$ cat src/rtl/bme280_pkg.sv
// Shared constants and types for the BME280 init/poll sequencer.
package bme280_pkg;

  localparam logic [7:0] REG_CHIP_ID    = 8'hD0;
  localparam logic [7:0] REG_CTRL_HUM   = 8'hF2;
  localparam logic [7:0] REG_CTRL_MEAS  = 8'hF4;
  localparam logic [7:0] REG_CONFIG     = 8'hF5;
  localparam logic [7:0] REG_BURST      = 8'hF7;

  localparam logic [7:0] CHIP_ID_BME280 = 8'h60;

  localparam int unsigned STEP_COUNT      = 12;
  localparam logic [3:0]  STEP_ID         = 4'd0;
  localparam logic [3:0]  STEP_FIRST_READ = 4'd4;
  localparam logic [3:0]  STEP_LAST       = 4'(STEP_COUNT - 1);

  typedef enum logic [2:0] {
    ST_IDLE,
    ST_ISSUE,
    ST_WAIT_HI,
    ST_WAIT_LO,
    ST_NEXT,
    ST_POLL,
    ST_PUBLISH,
    ST_ERR
  } state_t;

  typedef struct packed {
    logic       rw;
    logic [7:0] reg_addr;
    logic [7:0] wdata;
  } step_t;

endpackage

$ cat src/rtl/bme280_step_rom.sv
// Step table: maps step index to the I2C transaction it performs.
module bme280_step_rom
  import bme280_pkg::*;
#(
  parameter logic [7:0] CTRL_HUM  = 8'h01,
  parameter logic [7:0] CONFIG    = 8'hA0,
  parameter logic [7:0] CTRL_MEAS = 8'h27
) (
  input  logic [3:0] idx,
  output step_t      step
);

  // Chip-ID read, three config writes (ctrl_hum must precede ctrl_meas), then burst reads.
  always_comb begin
    step = '0;
    case (idx)
      4'd0: step = '{rw: 1'b1, reg_addr: REG_CHIP_ID,   wdata: 8'h00};
      4'd1: step = '{rw: 1'b0, reg_addr: REG_CTRL_HUM,  wdata: CTRL_HUM};
      4'd2: step = '{rw: 1'b0, reg_addr: REG_CONFIG,    wdata: CONFIG};
      4'd3: step = '{rw: 1'b0, reg_addr: REG_CTRL_MEAS, wdata: CTRL_MEAS};
      default: begin
        if (idx >= STEP_FIRST_READ && idx <= STEP_LAST)
          step = '{rw: 1'b1, reg_addr: REG_BURST + 8'(idx - STEP_FIRST_READ), wdata: 8'h00};
      end
    endcase
  end

endmodule

$ cat src/rtl/bme280_sequencer.sv
// BME280 controller: chip-ID check, configuration writes, periodic burst reads
// assembled into raw pressure/temperature/humidity samples.
module bme280_sequencer
  import bme280_pkg::*;
#(
  parameter logic [6:0]  SLAVE_ADDR  = 7'h76,
  parameter logic [7:0]  CHIP_ID     = CHIP_ID_BME280,
  parameter logic [7:0]  CTRL_HUM    = 8'h01,
  parameter logic [7:0]  CONFIG      = 8'hA0,
  parameter logic [7:0]  CTRL_MEAS   = 8'h27,
  parameter int unsigned POLL_CYCLES = 100000,
  parameter int unsigned TIMEOUT     = 4095
) (
  input  logic        clk,
  input  logic        rst,
  input  logic        start,
  output logic        i2c_en,
  output logic [6:0]  i2c_slave_addr,
  output logic        i2c_rw,
  output logic [7:0]  i2c_reg_addr,
  output logic [7:0]  i2c_wdata,
  input  logic [7:0]  i2c_rdata,
  input  logic        i2c_busy,
  output logic [19:0] raw_press,
  output logic [19:0] raw_temp,
  output logic [15:0] raw_hum,
  output logic        sample_valid,
  output logic        busy,
  output logic        error
);

  localparam int unsigned PW = $clog2(POLL_CYCLES);
  localparam int unsigned TW = $clog2(TIMEOUT + 1);

  state_t         state, state_d;
  logic [3:0]     idx, idx_d;
  logic           start_q;
  logic           start_rise;
  logic [TW-1:0]  tmo;
  logic [PW-1:0]  poll_cnt;
  logic [7:0]     id_q;
  logic [7:0]     rx_bytes [8];
  step_t          step;

  assign i2c_slave_addr = SLAVE_ADDR;
  assign start_rise     = start & ~start_q;
  assign busy           = (state != ST_IDLE) && (state != ST_ERR);

  // The ROM looks at the next index so the transaction fields are registered
  // on the same edge that enters ISSUE, making them valid alongside i2c_en.
  bme280_step_rom #(
    .CTRL_HUM  (CTRL_HUM),
    .CONFIG    (CONFIG),
    .CTRL_MEAS (CTRL_MEAS)
  ) u_step_rom (
    .idx  (idx_d),
    .step (step)
  );

  // Next-state, next step index and the request pulse.
  always_comb begin
    state_d = state;
    idx_d   = idx;
    i2c_en  = 1'b0;
    case (state)
      ST_IDLE, ST_ERR: begin
        if (start_rise) begin
          state_d = ST_ISSUE;
          idx_d   = STEP_ID;
        end
      end
      ST_ISSUE: begin
        if (!i2c_busy) begin
          i2c_en  = 1'b1;
          state_d = ST_WAIT_HI;
        end
      end
      ST_WAIT_HI: begin
        if (i2c_busy)                 state_d = ST_WAIT_LO;
        else if (tmo == TW'(TIMEOUT)) state_d = ST_ERR;
      end
      ST_WAIT_LO: begin
        if (!i2c_busy)                state_d = ST_NEXT;
        else if (tmo == TW'(TIMEOUT)) state_d = ST_ERR;
      end
      ST_NEXT: begin
        if (idx == STEP_ID && id_q != CHIP_ID) begin
          state_d = ST_ERR;
        end else if (idx == STEP_LAST) begin
          state_d = ST_PUBLISH;
        end else begin
          idx_d   = idx + 4'd1;
          state_d = ST_ISSUE;
        end
      end
      ST_PUBLISH: begin
        idx_d   = STEP_FIRST_READ;
        state_d = ST_POLL;
      end
      ST_POLL: begin
        if (poll_cnt == '0) state_d = ST_ISSUE;
      end
      default: state_d = ST_IDLE;
    endcase
  end

  // State, counters, captured bytes and registered outputs.
  always_ff @(posedge clk) begin
    if (rst) begin
      state        <= ST_IDLE;
      idx          <= '0;
      start_q      <= 1'b0;
      tmo          <= '0;
      poll_cnt     <= '0;
      id_q         <= '0;
      rx_bytes     <= '{default: '0};
      i2c_rw       <= 1'b0;
      i2c_reg_addr <= '0;
      i2c_wdata    <= '0;
      raw_press    <= '0;
      raw_temp     <= '0;
      raw_hum      <= '0;
      sample_valid <= 1'b0;
      error        <= 1'b0;
    end else begin
      state   <= state_d;
      idx     <= idx_d;
      start_q <= start;

      if (state_d != state)
        tmo <= '0;
      else if (state == ST_WAIT_HI || state == ST_WAIT_LO)
        tmo <= tmo + 1'b1;

      if (state == ST_PUBLISH)
        poll_cnt <= PW'(POLL_CYCLES - 1);
      else if (state == ST_POLL && poll_cnt != '0)
        poll_cnt <= poll_cnt - 1'b1;

      if (state == ST_WAIT_LO && !i2c_busy) begin
        if (idx == STEP_ID)
          id_q <= i2c_rdata;
        else if (idx >= STEP_FIRST_READ)
          rx_bytes[3'(idx - STEP_FIRST_READ)] <= i2c_rdata;
      end

      if (state_d == ST_ISSUE)
        {i2c_rw, i2c_reg_addr, i2c_wdata} <= step;

      sample_valid <= (state == ST_PUBLISH);
      if (state == ST_PUBLISH) begin
        raw_press <= {rx_bytes[0], rx_bytes[1], rx_bytes[2][7:4]};
        raw_temp  <= {rx_bytes[3], rx_bytes[4], rx_bytes[5][7:4]};
        raw_hum   <= {rx_bytes[6], rx_bytes[7]};
      end

      error <= (state_d == ST_ERR);
    end
  end

endmodule

$ cat config.mk
export PLATFORM = ihp-sg13g2
export DESIGN_NAME = bme280_sequencer
export DESIGN_NICKNAME = d
export VERILOG_FILES = /design/src/rtl/bme280_pkg.sv /design/src/rtl/bme280_step_rom.sv /design/src/rtl/bme280_sequencer.sv
export SDC_FILE = /design/constraint.sdc
export NUM_CORES = 1
export LEC_CHECK = 0
export BUFFER_PORTS_ARGS = -buffer_cell sg13g2_buf_4
export CORE_MARGIN = 24
export CORE_UTILIZATION = 62
export DETAILED_ROUTE_END_ITERATION = 10
export GPL_ROUTABILITY_DRIVEN = 1
export PLACE_DENSITY = 0.87
export SYNTH_ARGS = -nofsm -noshare
export SYNTH_HDL_FRONTEND = slang
export SYNTH_SLANG_ARGS = --single-unit
$ cat constraint.sdc
create_clock -name clk -period 3.3 [get_ports clk]
set_clock_uncertainty 0.1 [all_clocks]
set_input_delay 0.165 -clock clk [delete_from_list [all_inputs] [get_ports clk]]
set_output_delay 0.165 -clock clk [all_outputs]
set_load 0.01 [all_outputs]
; ---- Yosys cells after proc, flatten, opt, wreduce, memory -nomap -nowiden
; Cells that the tools add are included.
; W data, S select, Z words.
[classes]
n_reduce_logical = 20
multipliers = 0
n_bitwise = 4
muxes = 22
n_lt_le_gt_ge = 5
n_addsub = 6
shifts = 0
div_mod_pow = 0
n_eq_ne = 17
[ops]
columns = op, count
row1 = $pmux W17 S4, 1
row2 = $bwmux W64, 1
row3 = $mux W17, 3
row4 = $demux W8 S3, 1
row5 = $mux W3, 8
row6 = $pmux W3 S7, 1
row7 = $logic_not A17 Y1, 1
row8 = $reduce_bool A17 Y1, 1
row9 = $sub A17 B1 Y17 const B, 1
row10 = $eq A3 B3 Y1 const B, 5
row11 = $add A12 B1 Y12 const B, 1
row12 = $eq A12 B12 Y1 const B, 1
row13 = $mux W4, 3
row14 = $pmux W4 S3, 1
row15 = $add A8 B8 Y8 const A, 1
row16 = $eq A4 B2 Y1 const B, 2
row17 = $ge A4 B3 Y1 const B, 2
row18 = $logic_not A4 Y1, 2
row19 = $mux W8, 1
row20 = $ne A8 B7 Y1 const B, 1
row21 = $eq A3 B1 Y1 const B, 2
row22 = $eq A3 B2 Y1 const B, 2
row23 = $logic_and A1 B1 Y1, 6
row24 = $reduce_or A2 Y1, 3
row25 = 21 further kinds, 23
[word_totals]
mem_count = 0
inputBits = 12
register_bits = 184
latch_bits = 0
out_inout_bits = 84
ramBits = 0
word_cells = 97
mem_bits_ro = 0

; ---- Logic depth before layout (Yosys ltp)
; Gate-level depths: netlist of run 1.
[depth]
ltp_word = 8
mapped_depth = 11
depth_no_buf = 7

; ---- Hierarchy
; Synthesis of run 1 repeated with hierarchy kept, for this count alone.
[hier_totals]
hier_cells = 908
hier_area_um2 = 15113.8
[modules_own_cells]
columns = mod, cells_per_inst, area_per_inst_um2, instances, seq_area_each_um2
row1 = bme280_sequencer, 877, 14839.9, 1, 8622.0
row2 = bme280_step_rom, 31, 274.0, 1, 0.0

; ---- Worst setup path before layout of run 1
; No wires, ideal clock.
[synth_timing]
kind = reg-to-reg
startpoint = reg poll_cnt[11]
endpoint = reg i2c_reg_addr[2]
required_ns = 3.062
synth_period_minus_slack_ns = 1.585
stages_incl_launch_ff = 8
setup_ns = 0.138
n_path_buf = 1
slack_ns = 1.715
arrival_time_ns = 1.347
path_cell_list = dfrbpq_1 > nor4_2 > nand4_1 > o21ai_1 > nand3b_1 > or4_1 > buf_4 > a221oi_1
[synth_via]
elab_chain_len = 4
[synth_rtl]
columns = element, line_no
row1 = start: declaration, bme280_sequencer.sv:40  ; logic [PW-1:0] poll_cnt;
row2 = start signal: assignment, bme280_sequencer.sv:136  ; poll_cnt <= PW'(POLL_CYCLES - 1);
row3 = start signal: assignment, bme280_sequencer.sv:138  ; poll_cnt <= poll_cnt - 1'b1;
row4 = $logic_not A17 Y1, bme280_sequencer.sv:101  ; if (poll_cnt == '0) state_d = ST_ISSUE;
row5 = $mux W3, bme280_sequencer.sv:101
row6 = $pmux W3 S7, bme280_sequencer.sv:65  ; case (state)
row7 = $eq A3 B1 Y1, bme280_sequencer.sv:147  ; if (state_d == ST_ISSUE)
row8 = end signal: assignment, bme280_sequencer.sv:148  ; {i2c_rw, i2c_reg_addr, i2c_wdata} <= step;
row9 = end: declaration, bme280_sequencer.sv:20  ; output logic [7:0] i2c_reg_addr,
; No other way between the ends.
; A chain may end at the register's enable or synchronous reset.

; ---- Final worst setup path of run 1
[layout_timing]
startpoint = reg state[1]
endpoint = reg i2c_wdata[7]
[layout_via]
elab_chain_len = 5
elab_cells_between_ends = 23
classes_between = 11 x eq/ne / 9 x mux / 3 x reduce/logical
[layout_rtl]
columns = element, line_no
row1 = start: declaration, bme280_sequencer.sv:35  ; state_t state, state_d;
row2 = start signal: assignment, bme280_sequencer.sv:126  ; state <= state_d;
row3 = $eq A3 B3 Y1 / $logic_not A3 Y1 (equally long branches), bme280_sequencer.sv:65
row4 = $reduce_or A2 Y1, bme280_sequencer.sv:65
row5 = $pmux W4 S3, bme280_sequencer.sv:65
row6 = "$eq A4 B2 Y1, or another cell as far along", bme280_step_rom.sv:16  ; case (idx)
row7 = $pmux W17 S4, bme280_step_rom.sv:16
row8 = end signal: assignment, bme280_sequencer.sv:148
row9 = end: declaration, bme280_sequencer.sv:21  ; output logic [7:0] i2c_wdata,
; Parallel ways exist; a longest one is shown, timed or not.

==> flow_summary.ini, run 1 <==
[setup_path]
critical_path.max_fanout = 8
crit_path_top_delay_cell = nor4_1
critical_path.top_delay_family = simple AND/OR/NAND/NOR gates
cp_cell_sequence = buf_1, nor2b_2, nand4_1, nor4_1, nand3b_1, or4_1, buf_1, nand2_1, a21oi_1
cp_num_buf_inv = 2
path_class = reg2reg
worst_path_most_repeated_cell = buf_1
slowest_delay_ps = 290
critPathLaunchType = flip-flop
cp.arrival_ps = 2190
cp.required_ps = 3440
end_kind = flip-flop

[clocking]
cts_resized = 0
cts_max_level = 5
numCtsBuffers = 49
clk_pin_slew_worst_paths_ps = 30
clockRootBuffer = buf_8
cts.sinks = 170
cts_tree = built
cts_setup_buffers = 0
clkLatencyLatePin_ps = 380
cts_hold_buf = 10
cts_buffer_depth = 3

[floorplan]
taps = 0
ioPinCount = 96
die_w_um = 200
core_area_mm2 = 0.0224
die_area_mm2 = 0.0402
die_h_um = 200
rows = 39
initial_core_util_pct = 64.2

[global_route]
grt_util_all_layers_pct = 9.76
first_global_vias = 6813
gr-total-overflow = 0
grt_pass1_wl_um = 45600
grt_max_degree = 17
antenna_found_initial = 0

[yosys]
syn_area_mm2 = 0.0144
synth_seq_area_share_pct = 57.8
synth_cell_types = 31
synth_seq_cells = 170
synth_top_area_share_pct = 57.8
avgSynthCellArea_um2 = 16.5
synth_area_leaders = dfrbpq_1, nand2_1, a21oi_1, buf_1, nor2_1
netlist_instances = 871
yosys.area.top_type = dfrbpq_1
ys_warn_count = 1

[routing]
drcViolationCount = 0
drt_iter0_drc = 451
wl_metal4_um = 1150
routed-via-count = 6710
wl_metal2_um = 16100
vias_per_cell = 5.68
ant_nets = 0
drt-total-wl_um = 28700
drtPass1Iterations = 5
wl_metal3_um = 11500
wire_per_inst_um = 24.3

[sta]
worst_slew_pin_slew_ps = 495
fin_hold_ws_ps = 147
fmax_ghz = 0.488
finalCriticalPeriod_ps = 2050
setup_tns_ps = 0
setup_violations = 0
rsz0062_at_grt = no
period_share_pct = 62.2
hold_violations = 0
fanout_violations = 1
slew_viol_final = 0
relSlewSlack_pct = 80.3

[job]
max-cap-violations = 0

[layout]
layout-drive-gt1-share_pct = 11.6
finish.net_count = 1185
multi_input_area_mm2 = 0.00538
seqCellArea_mm2 = 0.00833
syn2layout_area_growth_pct = 28.2
final_util_pct = 82.3
n_fill_cell = 810
diodes = 0

[place]
port_buffers = 85
hpwl_um = 19800
routabilityCongestion = 0.498

[power_and_ir_drop]
p_leak_nw = 385
p_per_area_mw_per_mm2 = 276
ir_drop_mv = 6.73

[worst_hold_path]
worstHoldPathType = in2reg

[run_status]
status = finished with violations
violations = fanout limit
-- placed cells by master (no fill, tap or decap), types with 19 or more instances in the layout --
cell type,count
nand3_1,35
a21oi_1,138
buf_8,33
buf_1,62
tiehi,175
dfrbpq_1,170
nand2_1,240
buf_4,85
nor2_1,47
inv_1,19
nor2b_1,22
-- final cells by class --
type                    count  share of cell area, %
repair buffers            157                   10.0
tie cells                 180                   7.07
clock inverters            10                  0.295
inverters                   9                  0.265
flip-flops and latches    170                   45.1
clock buffers              49                   8.14
multi-input cells         606                   29.1
-- worst paths after layout --
path	end	slack, ps	startpoint	cells past startpoint
worst min-delay path	error	150	i2c_busy	6
worst max register to register	i2c_wdata[7]	1250	state[1]	9
worst min register to register	raw_press[14]	200	rx_bytes[58]	2
worst max-delay path	i2c_wdata[7]	1250	state[1]	9
-- flip-flops by register name, summed over array words and instances (netlist names), 3 cells and up --
register and flops:
rx_bytes 56, raw_press 20, raw_temp 20, poll_cnt 17, raw_hum 16, tmo 12, id_q 8, i2c_reg_addr 6
i2c_wdata 4, idx 4, state 3
-- worst register-to-register path: stages (launching register included) --
cell,delay (ps)
dfrbpq_1,200
buf_1,170
nor2b_2,200
nand4_1,250
nor4_1,290
nand3b_1,180
or4_1,160
buf_1,190
nand2_1,120
a21oi_1,80
-- where the power goes --
group	internal, mW	total [mW]	switching (mW)
combinational	0.0552	0.161	0.106
sequential	2.81	2.82	0.00678
clock	1.45	2.12	0.673
-- per-layer routing --
metal,vias up,part of all wire (%),track usage [%]
Metal3,215,40,13.9
Metal2,3066,56,26.4
Metal1,3427,-,-
Metal4,2,4.0,0.156
Metal5,-,0.031,0
-- cell usage after synthesis --
cell type and instances:
o21ai_1 11, nand3_1 35, or4_1 1, nor2_1 47
and3_1 6, inv_1 9, buf_1 76, a21oi_1 138
tiehi 1, nor3_1 8, or2_1 3, buf_4 3
nor4_2 2, tielo 1, or3_1 3, a221oi_1 6
mux2_1 13, nand2_1 240, a21o_1 3, xor2_1 11
dfrbpq_1 170, buf_2 5, nor2b_2 1, nor4_1 6
nand3b_1 4, nor2b_1 22, xnor2_1 13, nand2b_1 8
a22oi_1 1, and2_1 15, nand4_1 9
-- through the flow --
stage	setup WS (ps)	total power [mW]	cells	cell area, µm²
floorplan	1720	2.94	1049	15700
global placement	1430	2.98	1112	16700
detailed placement	1320	2.98	1112	16700
CTS	1270	5.09	1181	18500
global route	1070	5.22	1181	18500
finish	1250	5.10	1181	18500
-- cell families after synthesis --
group,Yosys count,synth area share (%)
AO/OA/AOI/OAI,159,10.3
AND/OR/NAND/NOR,410,23.0
multiplexers,13,1.64
buffers and inverters,93,4.78
flip-flops,170,57.8
XOR/XNOR,24,2.42
other,2,0.101
Note: power is estimated with default switching activity, not from simulation.
==> run 2: changes to the inputs <==
ABC_AREA = 1   (was unset)
CORE_UTILIZATION = 52   (was 62)
PLACE_DENSITY = 0.77   (was 0.87)
clock period = 1.6 ns   (was 3.3 ns; I/O delays follow)
==> flow_summary.ini, run 2 <==
[run_status]
status = finished with violations
violations = fanout limit

[power_and_ir_drop]
p_per_area_mw_per_mm2 = 565
p_leak_nw = 636
power.switching_mw = 1.78
p_comb_share_pct = 5.7
clkPwrFrac_pct = 40.1
total_power_mw = 10.9
sw_frac_of_total_pct = 16.3
sequentialPowerShare_pct = 54.2
internal_power_mw = 9.11
ir_drop_mv = 17.2

[layout]
syn2layout_area_growth_pct = 31.4
top_regs = rx_bytes: 56 flops, raw_press: 20 flops, raw_temp: 20 flops
final_cell_mix = tiehi, dfrbpq_1, o21ai_1
finish.net_count = 1279
diodes = 0
final_common_cell = tiehi
largest_reg_flops = 56
largest_register = rx_bytes
layout-drive-gt1-share_pct = 18.2

[routing]
drt-total-wl_um = 28300
drcViolationCount = 0
ant_nets = 0
wire_per_inst_um = 22.2
vias_per_cell = 5.25
drt_iter0_drc = 377
routed-via-count = 6700
drtPass1Iterations = 5

[floorplan]
ioPinCount = 96
rows = 43
taps = 0
core_area_mm2 = 0.0272
die_h_um = 216
die_w_um = 216
die_area_mm2 = 0.0466
initial_core_util_pct = 53.8

[yosys]
synth_top_area_share_pct = 56.8
yosys.area.top_type = dfrbpq_1
ys_warn_count = 1
yosysMostFrequentCell = dfrbpq_1
avgSynthCellArea_um2 = 16.2
synth_seq_cells = 170
netlist_instances = 903
synth_cell_types = 33
synth_area_leaders = dfrbpq_1, o21ai_1, a21oi_1, nand3_1, nand2_1
syn_area_mm2 = 0.0147
synth_seq_area_share_pct = 56.8
synth_ff_type = dfrbpq_1
synthTopCellsByCount = dfrbpq_1, o21ai_1, inv_1, a21oi_1, nand2_1

[clocking]
cts_max_level = 5
numCtsBuffers = 49
clockRootBuffer = buf_8
cts.sinks = 170
cts_buffer_depth = 3
clk_pin_slew_worst_paths_ps = 30
clkLatencyLatePin_ps = 370
cts_tree = built

[sta]
setup_tns_ps = 0
setup_ws_ps = 67.7
fin_hold_ws_ps = 132
slew_viol_final = 0
setup_violations = 0
fmax_ghz = 0.653
period_share_pct = 95.8
hold_violations = 0
worst_slew_pin_slew_ps = 283
finalCriticalPeriod_ps = 1530
relSlewSlack_pct = 88.7
fanout_violations = 1

[global_route]
first_global_vias = 6841
gr-total-overflow = 0
grt_max_degree = 17
grt_pass1_wl_um = 44100
antenna_found_initial = 0
grt_util_all_layers_pct = 8.18

[job]
max-cap-violations = 0

[place]
port_buffers = 85
hpwl_um = 21100
routabilityCongestion = 0.506
dp_slack_ps = 40.8

[setup_path]
path_class = reg2reg
reg2reg_depth = 12
cp.required_ps = 1730
cp.arrival_ps = 1660
critPathLaunchType = flip-flop
end_kind = flip-flop
critical_path.max_fanout = 5

[worst_hold_path]
worstHoldPathCells = 3
worstHoldPathType = in2reg
run 2: cell types whose count changed after synthesis, moves of 32 or more:
| cell | before | now |
|---|---|---|
| nand3_1 | 35 | 80 |
| nand2_1 | 240 | 83 |
| inv_1 | 9 | 103 |
| buf_1 | 76 | 44 |
| a21oi_1 | 138 | 92 |
| o21ai_1 | 11 | 129 |
run 2: kinds of logic after synthesis:
kind of cell           count (synthesis)  synth area share [%]
AND/OR/NAND/NOR                      313                  18.8
AO/OA/AOI/OAI                        223                  13.9
buffers and inverters                183                  9.26
flip-flops                           170                  56.8
XOR/XNOR                              12                  1.19
other                                  2                0.0990
run 2: routing by layer:
metal	wire, µm	vias up	track usage [%]	share of wire, %
Metal4	935	2	0.173	3.3
Metal3	12100	158	12.8	43
Metal1	-	3633	-	-
Metal5	1	-	0	0.0035
Metal2	15300	2907	20.6	54
run 2: area by class of cell:
cell class | count | area (µm²)
clock buffer | 49 | 1500
clock inverter | 10 | 54.4
fill | 1244 | 7970
inverter | 111 | 642
multi-input combinational | 548 | 5000
sequential | 170 | 8340
tie | 180 | 1310
timing repair buffer | 207 | 2410
run 2: path summary, 6_finish.rpt:
kind                      from      endpoint  slack (ps)
setup / recovery   poll_cnt[1]        tmo[4]          70
hold / removal             rst       start_q         130
setup reg to reg   poll_cnt[1]        tmo[4]          70
hold reg to reg   rx_bytes[25]  rx_bytes[25]         190
run 2: power groups by stage:
stage	combinational [mW]	clock (mW)	sequential, mW
after floorplan	0.370	0	5.95
after global placement	0.575	0	5.95
after detailed placement	0.579	0	5.95
after CTS	0.603	4.39	5.90
after global routing	0.693	4.58	5.90
final	0.624	4.37	5.90
run 2: worst max-delay path, stage by stage, from the launching register on:
cell      delay [ps]
dfrbpq_1         190
nor3_2           150
nand2_2          100
nor2_2            80
nand3_1          150
nand2_2           70
nand2_2           60
nor2_2            70
nand2_2           80
nand2_1           70
nand2_2           80
buf_8            100
nor3_2            80
run 2: what timing repair did:
item,in CTS,in global routing
gates resized for setup,0,21
hold buffers,11,0
endpoints found under the setup margin,0,85
setup buffers,0,14
endpoints found under the hold margin,71,0
run 2: per-stage QoR:
| step | instances | area [µm²] | utilization (%) |
|---|---|---|---|
| 2_1_floorplan | 1081 | 16000 | - |
| 3_3_place_gp | 1191 | 17300 | 63.7 |
| 3_5_place_dp | 1191 | 17300 | 63.7 |
| 4_1_cts | 1261 | 19100 | 70.1 |
| 5_1_grt | 1275 | 19300 | 70.7 |
| 6_report | 1275 | 19300 | 70.7 |
==> run 3: changes to the inputs <==
==> constraint.sdc (replaced) <==
create_clock -name clk -period 1.6 [get_ports clk]
set_clock_uncertainty 0.1 [all_clocks]
set_input_delay 0.32 -clock clk [delete_from_list [all_inputs] [get_ports clk]]
set_output_delay 0.32 -clock clk [all_outputs]
set_load 0.01 [all_outputs]
==> flow_summary.ini, run 3 (synthesis gave the netlist of run 2 again) <==
[floorplan]
taps = 0
initial_core_util_pct = 53.8
rows = 43
die_h_um = 216
die_w_um = 216
die_area_mm2 = 0.0466
ioPinCount = 96
core_area_mm2 = 0.0272

[sta]
fmax_ghz = 0.675
slew_viol_final = 0
rsz0062_at_grt = yes
worst_slew_pin_slew_ps = 212
hold_violations = 0
fanout_violations = 1
period_share_pct = 92.6
setup_violations = 0
finalCriticalPeriod_ps = 1480
relSlewSlack_pct = 91.5

[setup_path]
rr_startpoint = poll_cnt[0]
path_class = reg2reg
critical_path.max_fanout = 4
cp.required_ps = 1740
cp_cell_sequence = nor3_2, nand2_2, nor2_2, nand3_1, nand2_2, nand2_2, nor2_2, nand2_2, nand2_1, nand2_2, buf_4, nor3_2
critPathLaunchType = flip-flop
worstSetupStartpoint = poll_cnt[0]
slowest_delay_ps = 180
crit_path_top_delay_cell = dfrbpq_2
cp.arrival_ps = 1620
worst_path_most_repeated_cell = nand2_2
end_kind = flip-flop

[power_and_ir_drop]
p_leak_nw = 633
p_per_area_mw_per_mm2 = 569
ir_drop_mv = 7.74
total_power_mw = 10.9

[layout]
diodes = 0
top_regs = rx_bytes: 56 flops, raw_press: 20 flops, raw_temp: 20 flops
final_cell_mix = tiehi, dfrbpq_1, o21ai_1
instances_no_fill = 1263
n_fill_cell = 1292
largest_register = rx_bytes
final_common_cell = tiehi
finish.net_count = 1267
syn2layout_area_growth_pct = 30.3
largest_reg_flops = 56
layout-drive-gt1-share_pct = 18.9

[routing]
drtPass1Iterations = 4
drt-total-wl_um = 27600
wl_metal2_um = 14700
wire_per_inst_um = 21.8
ant_nets = 0
wl_metal4_um = 977
routed-via-count = 6616
routed.top_layer = Metal4
wl_metal3_um = 11800
drt_iter0_drc = 316
vias_per_cell = 5.24
drcViolationCount = 0

[worst_hold_path]
hold_start = rst
worstHoldPathType = in2reg

[place]
routabilityCongestion = 0.509
placedCellCount = 1194
port_buffers = 85
hpwl_um = 20900

[clocking]
cts_tree = built
clkLatencyLatePin_ps = 370
numCtsBuffers = 49
clk_pin_slew_worst_paths_ps = 30
cts_buffer_depth = 3
cts_max_level = 5
clockRootBuffer = buf_8
cts.sinks = 170

[global_route]
grt_pass1_wl_um = 43400
antenna_found_initial = 0
grt_util_all_layers_pct = 8.04
grt_max_degree = 17
first_global_vias = 6805
gr-total-overflow = 0

[job]
max-cap-violations = 0

[run_status]
status = finished with violations
violations = fanout limit
[run 3: layer usage]
metal | vias to the layer above | GRT usage (%)
Metal5 | - | 0
Metal4 | 0 | 0.0960
Metal3 | 142 | 12.6
Metal2 | 2864 | 20.4
Metal1 | 3610 | -
[run 3: final timing paths]
check	slack (ps)	cells past startpoint	to
setup reg to reg	120	12	tmo[3]
hold reg to reg	190	2	rx_bytes[54]
setup / recovery	120	12	tmo[3]
hold / removal	40	2	state[1]
[run 3: what timing repair did]
action / CTS / global route
setup endpoints to repair: 7 / 28
hold buffers: 2 / 0
endpoints found under the hold margin: 1 / 0
pin swaps: 0 / 13
setup buffers: 0 / 8
resized for setup: 1 / 25
[run 3: layout make-up]
cell class                 count  area (µm²)  area share (%)
timing repair buffer         195        2250            11.8
clock buffer                  49        1500            7.87
inverter                     111         644            3.37
tie                          180        1310            6.84
clock inverter                10        54.4           0.285
multi-input combinational    548        5000            26.2
sequential                   170        8350            43.7
[run 3: through the flow]
stage                     setup TNS (ps)  utilization (%)  area [µm²]  setup slack, ps  hold WS (ps)
final                                  0             70.2       19100              118          41.7
after global routing               -24.5             70.2       19100            -17.8          19.5
after CTS                              0             69.6       18900             28.1          11.4
after detailed placement               0             63.7       17400             10.1           186
after global placement                 0             63.7       17400             63.5           183
after floorplan                        0                -       16000              196           169
[run 3: report_power, final]
| part | internal (mW) | total [mW] | switching (mW) |
|---|---|---|---|
| Clock | 2.98 | 4.36 | 1.38 |
| Sequential | 5.86 | 5.90 | 0.0378 |
| Combinational | 0.251 | 0.606 | 0.355 |
[run 3: critical path, delay by kind of cell, from the launching register on]
family / cells / cell delay (ps)
flip-flops: 1 / 180
buffers and inverters: 1 / 110
AND/OR/NAND/NOR: 11 / 970
